$ cat src/rtl/mp_add_seq_64.sv
// Sequential multi-precision adder front end: OP register -> external 64-bit adder -> RES register.
// Latency 2 cycles at full throughput; a stalled RES holds its word and OP buffers one more before in_ready drops.
module mp_add_seq_64 #(
  parameter int MAX_WORDS = 4,
  parameter int IDX_W     = 2
) (
  input  logic             clk,
  input  logic             rst_n,
  input  logic             in_valid,
  output logic             in_ready,
  input  logic [63:0]      in_a,
  input  logic [63:0]      in_b,
  input  logic             in_cin,
  input  logic             in_first,
  input  logic             in_last,
  output logic [63:0]      add_a,
  output logic [63:0]      add_b,
  output logic             add_cin,
  input  logic [63:0]      add_sum,
  input  logic             add_cout,
  output logic             out_valid,
  input  logic             out_ready,
  output logic [63:0]      out_sum,
  output logic [IDX_W-1:0] out_idx,
  output logic             out_last,
  output logic             out_cout,
  output logic             out_ovf,
  output logic             err_seq
);

  typedef enum logic {IDLE, BUSY} state_t;

  state_t           state_q, state_d;
  logic [IDX_W-1:0] idx_q, idx_d;
  logic             op_valid;
  logic [63:0]      op_a, op_b;
  logic             op_cin, op_first, op_last;
  logic [IDX_W-1:0] op_idx;
  logic             carry_q;

  logic             advance, accept;
  logic             start, at_max, word_last, frame_err;
  logic [IDX_W-1:0] word_idx;

  assign advance  = !out_valid || out_ready;
  assign in_ready = !op_valid || advance;
  assign accept   = in_valid && in_ready;

  // Framing decode of the word currently offered on the input.
  always_comb begin
    state_d   = state_q;
    idx_d     = idx_q;
    start     = in_first || (state_q == IDLE);
    word_idx  = start ? '0 : idx_q;
    at_max    = (word_idx == IDX_W'(MAX_WORDS - 1));
    word_last = in_last || at_max;
    frame_err = ((state_q == IDLE) && !in_first) ||
                ((state_q == BUSY) && in_first)  ||
                (at_max && !in_last);
    if (accept) begin
      state_d = word_last ? IDLE : BUSY;
      idx_d   = word_idx + IDX_W'(1);
    end
  end

  always_ff @(posedge clk or negedge rst_n) begin
    if (!rst_n) begin
      state_q <= IDLE;
      idx_q   <= '0;
    end else begin
      state_q <= state_d;
      idx_q   <= idx_d;
    end
  end

  always_ff @(posedge clk or negedge rst_n) begin
    if (!rst_n) begin
      op_valid <= 1'b0;
      op_a     <= '0;
      op_b     <= '0;
      op_cin   <= 1'b0;
      op_first <= 1'b0;
      op_last  <= 1'b0;
      op_idx   <= '0;
    end else if (in_ready) begin
      op_valid <= in_valid;
      if (accept) begin
        op_a     <= in_a;
        op_b     <= in_b;
        op_cin   <= in_cin;
        op_first <= start;
        op_last  <= word_last;
        op_idx   <= word_idx;
      end
    end
  end

  always_ff @(posedge clk or negedge rst_n) begin
    if (!rst_n) begin
      err_seq <= 1'b0;
    end else if (accept && frame_err) begin
      err_seq <= 1'b1;
    end
  end

  // The carry only ever reaches the next word of the same operand: first words take cin instead.
  assign add_a   = op_a;
  assign add_b   = op_b;
  assign add_cin = op_first ? op_cin : carry_q;

  always_ff @(posedge clk or negedge rst_n) begin
    if (!rst_n) begin
      out_valid <= 1'b0;
      out_sum   <= '0;
      out_idx   <= '0;
      out_last  <= 1'b0;
      out_cout  <= 1'b0;
      out_ovf   <= 1'b0;
      carry_q   <= 1'b0;
    end else if (advance) begin
      if (op_valid) begin
        out_valid <= 1'b1;
        out_sum   <= add_sum;
        out_idx   <= op_idx;
        out_last  <= op_last;
        out_cout  <= op_last & add_cout;
        out_ovf   <= op_last & (op_a[63] == op_b[63]) & (add_sum[63] != op_a[63]);
        carry_q   <= add_cout;
      end else begin
        out_valid <= 1'b0;
      end
    end
  end

endmodule

$ cat config.mk
export PLATFORM = asap7
export DESIGN_NAME = mp_add_seq_64
export DESIGN_NICKNAME = d
export VERILOG_FILES = /design/src/rtl/mp_add_seq_64.sv
export SDC_FILE = /design/constraint.sdc
export NUM_CORES = 1
export LEC_CHECK = 0
export BUFFER_PORTS_ARGS = -buffer_cell BUFx2_ASAP7_75t_R
export CAP_MARGIN = 0
export CORE_ASPECT_RATIO = 1.25
export CORE_UTILIZATION = 52
export CORNER = TC
export CTS_BUF_LIST = BUFx8_ASAP7_75t_R
export DETAILED_ROUTE_END_ITERATION = 12
export PLACE_DENSITY = 0.9
export SKIP_CTS_REPAIR_TIMING = 1
export SLEW_MARGIN = 15
export SYNTH_ARGS = -nofsm -noshare
export SYNTH_HDL_FRONTEND = slang
export SYNTH_SLANG_ARGS = --single-unit
export TNS_END_PERCENT = 30
$ cat constraint.sdc
# times in ps, capacitances in fF
create_clock -name clk -period 310 [get_ports clk]
set_input_delay 15.5 -clock clk [delete_from_list [all_inputs] [get_ports clk]]
set_output_delay 15.5 -clock clk [all_outputs]
set_load 5 [all_outputs]
$ cat asap7_excerpts/config.mk
# Excerpt of asap7/config.mk
# The design's config.mk overrides what is set with ?=.
export DONT_USE_CELLS          = *x1p*_ASAP7* *xp*_ASAP7*
export DONT_USE_CELLS          += SDF* ICG*
export IO_PLACER_H             ?= M4
export IO_PLACER_V             ?= M5
export MIN_ROUTING_LAYER       ?= M2
export MIN_CLK_ROUTING_LAYER   ?= M4
export MAX_ROUTING_LAYER       ?= M7
$ cat asap7_excerpts/tech.lef
# Excerpt of asap7/lef/asap7_tech_1x_201209.lef
LAYER M1
  TYPE ROUTING ;
  DIRECTION VERTICAL ;
  PITCH 0.036 ;
  WIDTH 0.018 ;
END M1
LAYER M2
  TYPE ROUTING ;
  DIRECTION HORIZONTAL ;
  WIDTH 0.018 ;
  PITCH 0.045 0.036 ;
END M2
LAYER M3
  TYPE ROUTING ;
  DIRECTION VERTICAL ;
  PITCH 0.036 ;
  WIDTH 0.018 ;
END M3
LAYER M4
  TYPE ROUTING ;
  DIRECTION HORIZONTAL ;
  PITCH 0.048 ;
  WIDTH 0.024 ;
END M4
LAYER M5
  TYPE ROUTING ;
  DIRECTION VERTICAL ;
  PITCH 0.048 ;
  WIDTH 0.024 ;
END M5
LAYER M6
  TYPE ROUTING ;
  DIRECTION HORIZONTAL ;
  PITCH 0.064 ;
  WIDTH 0.032 ;
END M6
LAYER M7
  TYPE ROUTING ;
  DIRECTION VERTICAL ;
  PITCH 0.064 ;
  WIDTH 0.032 ;
  TYPE ROUTING ;
  DIRECTION VERTICAL ;
END M7
# Excerpt of asap7/lef/asap7sc7p5t_28_R_1x_220121a.lef
SITE asap7sc7p5t
  CLASS CORE ;
  SIZE 0.054 BY 0.270 ;
END asap7sc7p5t
$ cat asap7_excerpts/setRC.tcl
# Excerpt of asap7/setRC.tcl
# Resistance in kohm and capacitance in fF, per um of wire. Final timing uses extracted values instead.
set_layer_rc -layer M2 -resistance 4.62311E-02 -capacitance 1.84542E-01
set_layer_rc -layer M3 -resistance 3.63251E-02 -capacitance 1.53955E-01
set_layer_rc -layer M4 -resistance 2.03083E-02 -capacitance 1.89434E-01
set_layer_rc -layer M5 -resistance 1.93005E-02 -capacitance 1.71593E-01
set_layer_rc -layer M6 -resistance 1.18619E-02 -capacitance 1.76146E-01
set_layer_rc -layer M7 -resistance 1.25311E-02 -capacitance 1.47030E-01
set_wire_rc -signal -resistance 3.23151E-02 -capacitance 1.73323E-01
set_wire_rc -clock -resistance 5.13971E-02 -capacitance 1.44549E-01
$ cat asap7_excerpts/cells.lib
/* Parts of the Liberty data used for synthesis and timing (excerpt, values as in the source).
   Cells: for some kinds of gate, the type with the most instances after synthesis (run 1). It also
   covers part of the worst setup path after synthesis (run 1). Some of that path's arcs have their
   delay table, in full. Further tables are examples, with their first few index points only. Units
   and nominal conditions, the same in each file, are given once. Other cells, attributes and tables
   are omitted. */
/* asap7/lib/NLDM/asap7sc7p5t_AO_RVT_TT_nldm_211120.lib.gz */
library (asap7sc7p5t_AO_RVT_TT_nldm_211120) {
  delay_model : table_lookup;
  capacitive_load_unit (1,ff);
  leakage_power_unit : "1pW";
  time_unit : "1ps";
  voltage_unit : "1V";
  nom_temperature : 25;
  nom_voltage : 0.7;
  operating_conditions (PVT_0P7V_25C) {
    process : 1;
    temperature : 25;
    voltage : 0.7;
  }
  cell (AO21x1_ASAP7_75t_R) {
    area : 0.08748;
    leakage_power () {
      value : 121.333;
    }
    pin (Y) {
      direction : output;
      function : "(A1 * A2) + (B)";
    }
    pin (A1) {
      direction : input;
      capacitance : 0.556025;
    }
    pin (A2) {
      direction : input;
      capacitance : 0.57002;
    }
    pin (B) {
      direction : input;
      capacitance : 0.570737;
    }
  }
}
/* asap7/lib/NLDM/asap7sc7p5t_INVBUF_RVT_TT_nldm_220122.lib.gz */
library (asap7sc7p5t_INVBUF_RVT_TT_nldm_211120) {
  lu_table_template (delay_template_7x7_x1) {
    variable_1 : input_net_transition;
    variable_2 : total_output_net_capacitance;
  }
  cell (BUFx6f_ASAP7_75t_R) {
    area : 0.1458;
    pin (Y) {
      direction : output;
      function : "A";
      timing () {
        related_pin : "A";
        timing_sense : positive_unate;
        timing_type : combinational;
        cell_rise (delay_template_7x7_x1) {
          index_1 ("5, 10, 20, 40, 80, 160, 320");
          index_2 ("2.88, 5.76, 11.52, 23.04, 46.08, 92.16, 184.32");
          values ( \
            "14.6889, 17.1104, 21.3629, 29.3102, 44.8283, 75.684, 137.297", \
            "16.4199, 18.8364, 23.095, 31.0416, 46.5694, 77.4367, 139.047", \
            "19.7255, 22.1322, 26.3731, 34.3126, 49.7557, 80.5637, 142.182", \
            "24.7103, 27.1907, 31.4782, 39.4574, 54.9336, 85.8037, 147.427", \
            "31.5073, 34.1041, 38.4662, 46.4557, 61.9693, 92.7839, 154.335", \
            "40.4254, 43.3018, 47.886, 55.9021, 71.342, 102.21, 164.215", \
            "51.7087, 55.0676, 60.1395, 68.4044, 83.7605, 114.497, 176.085" \
          );
        }
      }
    }
    pin (A) {
      direction : input;
      capacitance : 1.20287;
    }
  }
  cell (INVx1_ASAP7_75t_R) {
    area : 0.04374;
    leakage_power () {
      value : 51.1588;
    }
    pin (Y) {
      direction : output;
      function : "!A";
    }
    pin (A) {
      direction : input;
      capacitance : 0.619928;
    }
  }
}
/* asap7/lib/NLDM/asap7sc7p5t_OA_RVT_TT_nldm_211120.lib.gz */
library (asap7sc7p5t_OA_RVT_TT_nldm_211120) {
  cell (OA21x2_ASAP7_75t_R) {
    area : 0.10206;
    leakage_power () {
      value : 177.822;
    }
    pin (Y) {
      direction : output;
      function : "(A1 * B) + (A2 * B)";
    }
    pin (A1) {
      direction : input;
      capacitance : 0.554684;
    }
    pin (A2) {
      direction : input;
      capacitance : 0.584891;
    }
    pin (B) {
      direction : input;
      capacitance : 0.572654;
    }
  }
}
/* asap7/lib/NLDM/asap7sc7p5t_SEQ_RVT_TT_nldm_220123.lib */
library (asap7sc7p5t_SEQ_RVT_TT_nldm_220123) {
  lu_table_template (delay_template_7x7) {
    variable_1 : input_net_transition;
    variable_2 : total_output_net_capacitance;
  }
  power_lut_template (passive_power_template_7x1) {
    variable_1 : input_transition_time;
  }
  cell (DFFASRHQNx1_ASAP7_75t_R) {
    area : 0.37908;
    leakage_power () {
      value : 288.555;
    }
    pin (QN) {
      direction : output;
      function : "IQN";
      timing () {
        related_pin : "CLK";
        timing_sense : non_unate;
        timing_type : rising_edge;
        cell_fall (delay_template_7x7) {
          index_1 ("5, 10, 20, 40, 80, 160, 320");
          index_2 ("0.72, 1.44, 2.88, 5.76, 11.52, 23.04, 46.08");
          values ( \
            "52.3163, 58.133, 67.2161, 80.6453, 102.26, 141.037, 216.121", \
            "54.0278, 59.8579, 68.9454, 82.3745, 103.994, 142.767, 217.848", \
            "57.3852, 63.2169, 72.3062, 85.7377, 107.359, 146.133, 221.215", \
            "63.0432, 68.8819, 77.9739, 91.4094, 113.046, 151.79, 226.828", \
            "71.2421, 77.1001, 86.1947, 99.6339, 121.274, 160.028, 235.072", \
            "82.509, 88.3227, 97.4044, 110.844, 132.466, 171.227, 246.26", \
            "97.6352, 103.419, 112.47, 125.896, 147.549, 186.348, 261.403" \
          );
        }
      }
    }
    pin (CLK) {
      direction : input;
      capacitance : 0.462899;
      internal_power () {
        when : "(!D * !RESETN * !SETN * !QN)";
        rise_power (passive_power_template_7x1) {
          index_1 ("5, 10, 20");
          values ( \
            "0.267014, 0.264108, 0.259228" \
          );
        }
      }
    }
    pin (D) {
      direction : input;
      capacitance : 0.561679;
    }
    pin (RESETN) {
      direction : input;
      capacitance : 0.73979;
    }
    pin (SETN) {
      direction : input;
      capacitance : 1.07945;
    }
    ff (IQN,IQNN) {
      clear : "!SETN";
      clocked_on : "CLK";
      next_state : "!D";
      preset : "!RESETN";
    }
  }
}
/* asap7/lib/NLDM/asap7sc7p5t_SIMPLE_RVT_TT_nldm_211120.lib.gz */
library (asap7sc7p5t_SIMPLE_RVT_TT_nldm_211120) {
  lu_table_template (delay_template_7x7_x1) {
    variable_1 : input_net_transition;
    variable_2 : total_output_net_capacitance;
  }
  power_lut_template (power_template_7x7_x1) {
    variable_1 : input_transition_time;
    variable_2 : total_output_net_capacitance;
  }
  cell (AND2x2_ASAP7_75t_R) {
    area : 0.08748;
    leakage_power () {
      value : 149.786;
    }
    pin (Y) {
      direction : output;
      function : "(A * B)";
      internal_power () {
        related_pin : "B";
        rise_power (power_template_7x7_x1) {
          index_1 ("5, 10");
          index_2 ("1.44, 2.88");
          values ( \
            "0.175097, 0.183024", \
            "0.171715, 0.179555" \
          );
        }
      }
    }
    pin (A) {
      direction : input;
      capacitance : 0.483326;
    }
    pin (B) {
      direction : input;
      capacitance : 0.526322;
    }
  }
  cell (OR3x2_ASAP7_75t_R) {
    area : 0.10206;
    pin (Y) {
      direction : output;
      function : "(A) + (B) + (C)";
      timing () {
        related_pin : "A";
        timing_sense : positive_unate;
        timing_type : combinational;
        cell_fall (delay_template_7x7_x1) {
          index_1 ("5, 10, 20, 40, 80, 160, 320");
          index_2 ("1.44, 2.88, 5.76, 11.52, 23.04, 46.08, 92.16");
          values ( \
            "32.7039, 36.8597, 43.4766, 54.4898, 74.2525, 112.086, 187.126", \
            "33.7631, 37.9103, 44.5326, 55.5677, 75.3461, 113.181, 188.191", \
            "36.3587, 40.5017, 47.1283, 58.1856, 77.9579, 115.821, 190.845", \
            "42.4764, 46.6006, 53.2146, 64.2504, 84.0302, 121.874, 196.896", \
            "52.5045, 56.7362, 63.5344, 74.794, 94.5942, 132.389, 207.349", \
            "66.9713, 71.4375, 78.422, 89.8172, 109.93, 147.933, 222.669", \
            "87.2224, 92.1889, 99.6189, 111.441, 131.646, 169.746, 245.161" \
          );
        }
      }
    }
    pin (A) {
      direction : input;
      capacitance : 0.59146;
    }
    pin (B) {
      direction : input;
      capacitance : 0.551112;
    }
    pin (C) {
      direction : input;
      capacitance : 0.58047;
    }
  }
}
; ---- The excerpt's cells in the synthesized netlist (run 1)
[synth_cell_usage]
columns = lib_cell, n, area_um2
row1 = DFFASRHQNx1, 209, 79.228
row2 = INVx1, 207, 9.054
row3 = AND2x2, 131, 11.460
row4 = AO21x1, 85, 7.436
row5 = OA21x2, 70, 7.144
row6 = BUFx6f, 12, 1.750
row7 = OR3x2, 1, 0.102
row8 = other types (15), 182, 16.680
row9 = all cells, 897, 132.853

; ---- Slew, load and delay along the worst setup path after synthesis (run 1)
; Ideal clock, no wire load.
[synth_path_start]
path_type = reg2reg
launch_clock_arrival_ps = 0.0
[synth_path_arcs]
columns = lib_cell, pins, edge_in_out, input_transition_ps, fanout, load_fF, cell_delay_ps, out_arrival_ps
row1 = DFFASRHQNx1, CLK to QN, rise to fall, 0.0, 4, 3.09, 66.5, 66.5
row2 = OR3x2, A to Y, fall to fall, 39.5, 2, 7.04, 55.5, 122.0
row3 = NAND2x2, B to Y, fall to rise, 33.5, 9, 5.48, 27.0, 149.0
row4 = BUFx6f, A to Y, rise to rise, 32.5, 10, 8.86, 27.6, 176.6
row5 = BUFx6f, A to Y, rise to rise, 17.8, 10, 5.72, 21.4, 198.0
row6 = AO21x2, A2 to Y, rise to rise, 12.8, 1, 0.56, 20.5, 218.5
[synth_path_end]
arrival_time_ps = 218.5
t_required_ps = 291.1
slack_ps = 72.7

==> out/qor.csv, run 1 <==
metric,value,unit
avgSynthCellArea,0.1481,µm²
placed_cell_area,172.4,µm²
total_power,2.292,mW
path_class,reg2reg,
fp.dieH,19.87,µm
wl_m4,650,µm
rsz0062_at_grt,false,
drt_iter0_markers,274,
syn_inst,897,
grt_pass1_wl,4943,µm
initial_utilization,53.10,%
grt_overflow,0,
ys_seq_area_share,59.64,%
failed_checks,"negative hold slack, negative setup slack",
synth_top_area_share,59.64,%
portBuffers,400,
cts_tree,done,
required,371,ps
multiInputGateArea,40.01,µm²
hp-class,in2reg,
drc,0,
gp_congestion,0.6177,
htree_levels,1,
wl_m3,2208,µm
yosys_register_bits,209,
maxSlewViolCount,0,
setup_slack,-0.8497,ps
die-width,16.30,µm
n_antenna_cell,0,
fin_area,202.3,µm²
fin_skew,4.685,ps
fin_crit,310.8,ps
grt_pass1_vias,9888,
ir_drop,4757,µV
drt_wl_total,4268,µm
drive_gt1_share,56.01,%
p_leak,141.9,nW
post-place-cells,1599,
power_density,11330,nW/µm²
cts.path.max_buffers,3,
synth.area.top_cells,"DFFASRHQNx1, AND2x2, INVx1",
swShare,35.11,%
path_max_fanout,82,
syn_to_final_growth,52.27,%
ys_types,22,
m2_length,1061,µm
tns,-0.8497,ps
vias,12550,
clkPwrFrac,27.1,%
hold_viol,38,
critPathArrivalTime,372,ps
cts.clk_slew.worst_paths,15,ps
ys_warn_count,1,
power_switching,0.8046,mW
worst_pin_slew,199.2,ps
clock-root-buffer,BUFx8,
slew_headroom,37.75,%
final_cell_count_no_fill,1969,
crit_path_start_kind,flip-flop,
ant_nets,0,
p_seq_share,37.2,%
pwr-share-comb,35.8,%
status,"complete, but fails checks",
fill_cells,828,
grt_util_all_layers,11.78,%
grt_start_max_net_pins,83,
numCtsBuffers,24,
netlist.top_cell.by_area,DFFASRHQNx1,
nets,2024,
power.internal,1.487,mW
setup_viol,1,
seqCellArea,79.23,µm²
detail_route.wl_per_cell,2.168,µm
cts.sinks,209,
syn_area,132.9,µm²
ios,401,
top_layer,M5,
fmax,3.217,GHz
drv_cap,0,
end_kind,flip-flop,
num_rows,65,
vias_per_cell,6.374,
die-area,323.8,µm²
hold_ws,-20.79,ps
clk_latency,80,ps
hpwlAfterDp,2444,µm
coreArea,250.2,µm²
drt-pass1-iter-count,4,
fin_crit_sh,100.3,%
==> kinds of logic (layout without fill, tap and decap cells) <==
logic type / after synthesis / after routing / synth area share [%]
compound gates: 217 / 217 / 15.95
buf+inv: 257 / 991 / 10.22
flops: 209 / 209 / 59.64
other cells: 1 / 209 / 0.03292
simple gates: 213 / 213 / 14.17
==> sequential cells by signal (all words and copies together) (netlist names), 2 cells and up <==
signal,count
add_b,64
idx_q,2
out_idx,2
op_idx,2
add_a,64
out_sum,64
==> power by group through the flow <==
stage / clock [mW] / combinational [mW] / sequential (mW)
after floorplan: 0 / 0.511 / 0.856
after global placement: 0 / 0.718 / 0.859
after detailed placement: 0 / 0.724 / 0.862
after CTS: 0.612 / 0.727 / 0.848
after global routing: 0.642 / 0.843 / 0.856
final: 0.620 / 0.820 / 0.852
==> cell type report <==
type | instances | area share (%)
multi-input cells | 430 | 19.78
repair buffers | 743 | 27.29
clock buffers | 31 | 2.681
tie cells | 209 | 4.519
flip-flops and latches | 209 | 39.16
clock inverters | 10 | 0.2162
inverters | 207 | 4.476
well taps | 130 | 1.874
==> stage by stage <==
stage          util [%]  setup slack (ps)
2_1_floorplan         -             72.65
3_3_place_gp      68.89             45.93
3_5_place_dp      68.89             43.10
4_1_cts           71.23             38.70
5_1_grt           80.86             4.688
6_report          80.86           -0.8497
==> placed cells by master (no fill, tap or decap) <==
master | netlist | layout
AND3x1 | 2 | 2
BUFx8 | 0 | 32
BUFx2 | 38 | 727
BUFx6f | 12 | 10
BUFx3 | 0 | 3
OR3x2 | 1 | 1
AO21x1 | 85 | 85
NAND2x1 | 1 | 1
OR3x1 | 68 | 68
AND2x2 | 131 | 131
DFFASRHQNx1 | 209 | 209
OAI21x1 | 3 | 3
NAND3x1 | 1 | 1
AND4x1 | 1 | 1
TIEHIx1 | 1 | 209
NOR2x1 | 3 | 3
OA31x2 | 1 | 1
OR4x1 | 2 | 2
NAND2x2 | 1 | 1
INVx1 | 207 | 217
AOI21x1 | 8 | 8
BUFx10 | 0 | 1
BUFx5 | 0 | 1
OA21x2 | 70 | 70
OR2x2 | 2 | 2
AO21x2 | 50 | 50
==> per-layer routing <==
layer	track usage [%]	vias to the layer above
M1	-	4387
M3	23.49	1387
M6	0	0
M7	0	-
M5	5.932	0
M2	23.27	6440
M4	5.668	336
==> synth_stat cells, drive strengths merged <==
master / n
AND2: 131
OAI21: 3
OR4: 2
AO21: 135
OR3: 69
AOI21: 8
OR2: 2
AND3: 2
AND4: 1
INV: 207
OA31: 1
NAND3: 1
OA21: 70
DFFASRHQN: 209
TIEHI: 1
NAND2: 2
BUF: 50
NOR2: 3
==> path summary, 6_finish.rpt <==
kind,start,to,slack [ps],depth (start not counted)
hold reg to reg,out_cout,out_cout,57,1
hold / removal,add_sum[53],out_sum[53],-21,3
max in group asynchronous,rst_n,add_a[18],250,5
setup reg to reg,op_valid,add_b[6],-0.8,4
setup / recovery,op_valid,add_b[6],-0.8,4
min in group asynchronous,rst_n,op_cin,10,5
==> critical path: stages (launching register included) <==
cell	delay [ps]
DFFASRHQNx1	75
OA31x2	54
BUFx10	34
AND2x2	47
AO21x1	20
No activity file was read; power rests on OpenSTA's default activity.
==> run 2: changes to the inputs <==
--- a/config.mk
+++ b/config.mk
@@ -8,11 +8,10 @@
 export BUFFER_PORTS_ARGS = -buffer_cell BUFx2_ASAP7_75t_R
 export CAP_MARGIN = 0
 export CORE_ASPECT_RATIO = 1.25
-export CORE_UTILIZATION = 52
+export CORE_UTILIZATION = 51
 export CORNER = TC
-export CTS_BUF_LIST = BUFx8_ASAP7_75t_R
 export DETAILED_ROUTE_END_ITERATION = 12
-export PLACE_DENSITY = 0.9
+export PLACE_DENSITY = 0.89
 export SKIP_CTS_REPAIR_TIMING = 1
 export SLEW_MARGIN = 15
 export SYNTH_ARGS = -nofsm -noshare
==> constraint.sdc (replaced) <==
# times in ps, capacitances in fF
create_clock -name clk -period 310 [get_ports clk]
set_input_delay 77.5 -clock clk [delete_from_list [all_inputs] [get_ports clk]]
set_output_delay 77.5 -clock clk [all_outputs]
set_load 5 [all_outputs]
==> out/qor.csv, run 2 (synthesized netlist as in run 1, its figures left out) <==
metric,value,unit,change
status,"finished, final reports clean",,"was complete, but fails checks"
n_antenna_cell,0,,unchanged
cts.clk_slew.worst_paths,16,ps,was 15 ps
portBuffers,400,,unchanged
swShare,34.07,%,was 35.11%
hold_ws,7.642,ps,was -20.79 ps
drt_iter0_markers,225,,was 274
fin_crit,302.1,ps,was 310.8 ps
hpwlAfterDp,2427,µm,was 2444 µm
drive_gt1_share,47.50,%,was 56.01%
cts.sinks,209,,unchanged
most-common-layout-cells,"BUFx2, DFFASRHQNx1, TIEHIx1",,"was BUFx2, INVx1, DFFASRHQNx1, TIEHIx1, AND2x2"
path_max_fanout,3,,was 82
gp_congestion,0.5782,,was 0.6177
fill_cells,1264,,was 828
worstPathCellList,"NAND2x1, OA21x2, BUFx6f",,"was OA31x2, BUFx10, AND2x2, AO21x1"
layout_commonest_cell,BUFx2,,unchanged
p_leak,121.8,nW,was 141.9 nW
post-place-cells,1604,,was 1599
m2_length,923,µm,was 1061 µm
setup_viol,0,,was 1
path_delay_family,flip-flops,,unchanged
slew_headroom,53.56,%,was 37.75%
rsz0062_at_grt,true,,was false
clk_latency,95,ps,was 80 ps
power_density,12190,nW/µm²,was 11330 nW/µm²
fin_crit_sh,97.46,%,was 100.3%
vias,10160,,was 12550
drc,0,,unchanged
grt_overflow,0,,unchanged
worstSetupStartpoint,op_first,,was op_valid
rr_startpoint,op_valid,,unchanged
crit_path_start_kind,flip-flop,,unchanged
coreArea,256.0,µm²,was 250.2 µm²
grt_start_max_net_pins,73,,was 83
reg2reg_slack,27,ps,was -0.8 ps
vias_per_cell,6.142,,was 6.374
power.internal,1.447,mW,was 1.487 mW
drt_wl_total,3198,µm,was 4268 µm
final_cell_count_no_fill,1654,,was 1969
htree_levels,1,,unchanged
wl_m4,488,µm,was 650 µm
grt_util_all_layers,11.57,%,was 11.78%
cts_tree,done,,unchanged
fp.dieH,20.04,µm,was 19.87 µm
num_rows,66,,was 65
worst_pin_slew,148.6,ps,was 199.2 ps
drv_cap,0,,unchanged
die-width,16.44,µm,was 16.30 µm
grt_pass1_vias,9854,,was 9888
clkPwrFrac,27.8,%,was 27.1%
wl_m3,1496,µm,was 2208 µm
syn_to_final_growth,35.48,%,was 52.27%
die-area,329.4,µm²,was 323.8 µm²
hold_viol,0,,was 38
ios,401,,unchanged
grt_pass1_wl,4960,µm,was 4943 µm
pwr-share-comb,33.6,%,was 35.8%
ir_drop,4318,µV,was 4757 µV
slowest_delay,67,ps,was 75 ps
end_kind,primary output,,was flip-flop
path_buf_inv,1,,unchanged
initial_utilization,51.90,%,was 53.10%
p_seq_share,38.6,%,was 37.2%
power_switching,0.7474,mW,was 0.8046 mW
nets,1706,,was 2024
drt-pass1-iter-count,4,,unchanged
fin_skew,8.439,ps,was 4.685 ps
clock-root-buffer,BUFx4,,was BUFx8
critPathArrivalTime,225,ps,was 372 ps
required,233,ps,was 371 ps
hp-class,in2async,,was in2reg
path_class,reg2out,,was reg2reg
cts.path.max_buffers,3,,unchanged
numCtsBuffers,24,,unchanged
maxSlewViolCount,0,,unchanged
detail_route.wl_per_cell,1.933,µm,was 2.168 µm
ant_nets,0,,unchanged
fmax,3.310,GHz,was 3.217 GHz
slowest_stage,DFFASRHQNx1,,unchanged
==> run 2: worst paths after layout <==
path                                    end  cells past startpoint
max in group asynchronous         add_b[27]                      3
worst min-delay path              add_a[46]                      2
worst max-delay path                add_cin                      3
worst max register to register  out_sum[16]                      5
min in group clk                   op_valid                      2
worst min register to register     out_cout                      1
==> run 2: worst reg2reg max path: cells and delay by family (launching register included) <==
family / cells / stage delay [ps]
DFF: 1 / 66
buffers and inverters: 3 / 93
AOI/OAI and AO/OA: 1 / 75
and+or+nand+nor: 1 / 30
==> run 2: power by group through the flow <==
stage / Combinational [mW] / Clock (mW) / Sequential (mW)
2_1_floorplan: 0.511 / 0 / 0.856
3_3_place_gp: 0.723 / 0 / 0.859
3_5_place_dp: 0.729 / 0 / 0.862
4_1_cts: 0.732 / 0.616 / 0.847
5_1_grt: 0.766 / 0.641 / 0.851
6_report: 0.737 / 0.611 / 0.846
==> run 2: per-stage QoR <==
| step | cell area [µm²] | worst slack, ps | util, % | total power, mW | TNS [ps] |
|---|---|---|---|---|---|
| after floorplan | 142.0 | 70.02 | - | 1.366 | 0 |
| after global placement | 173.3 | 36.37 | 67.69 | 1.582 | 0 |
| after detailed placement | 173.3 | 34.01 | 67.69 | 1.590 | 0 |
| after CTS | 179.2 | -15.96 | 69.99 | 2.196 | -20.26 |
| after global routing | 180.0 | -3.794 | 70.32 | 2.258 | -3.794 |
| final | 180.0 | 7.884 | 70.32 | 2.194 | 0 |
==> run 2: area by class of cell <==
| class | instances | area [µm²] | area share [%] |
|---|---|---|---|
| repair buffers | 425 | 32.81 | 18.23 |
| well taps | 132 | 3.849 | 2.139 |
| inverters | 207 | 9.054 | 5.030 |
| flip-flops and latches | 209 | 79.23 | 44.02 |
| clock buffers | 42 | 5.905 | 3.281 |
| tie cells | 209 | 9.142 | 5.079 |
| multi-input cells | 430 | 40.01 | 22.23 |
==> run 2: metal layers <==
metal	vias up	share of wire (%)	global-route usage (%)
M2	5201	29	23.56
M4	272	15	5.252
M3	932	47	22.64
M1	3752	-	-
M6	0	0	0
M7	-	0	0
M5	2	9.1	6.022
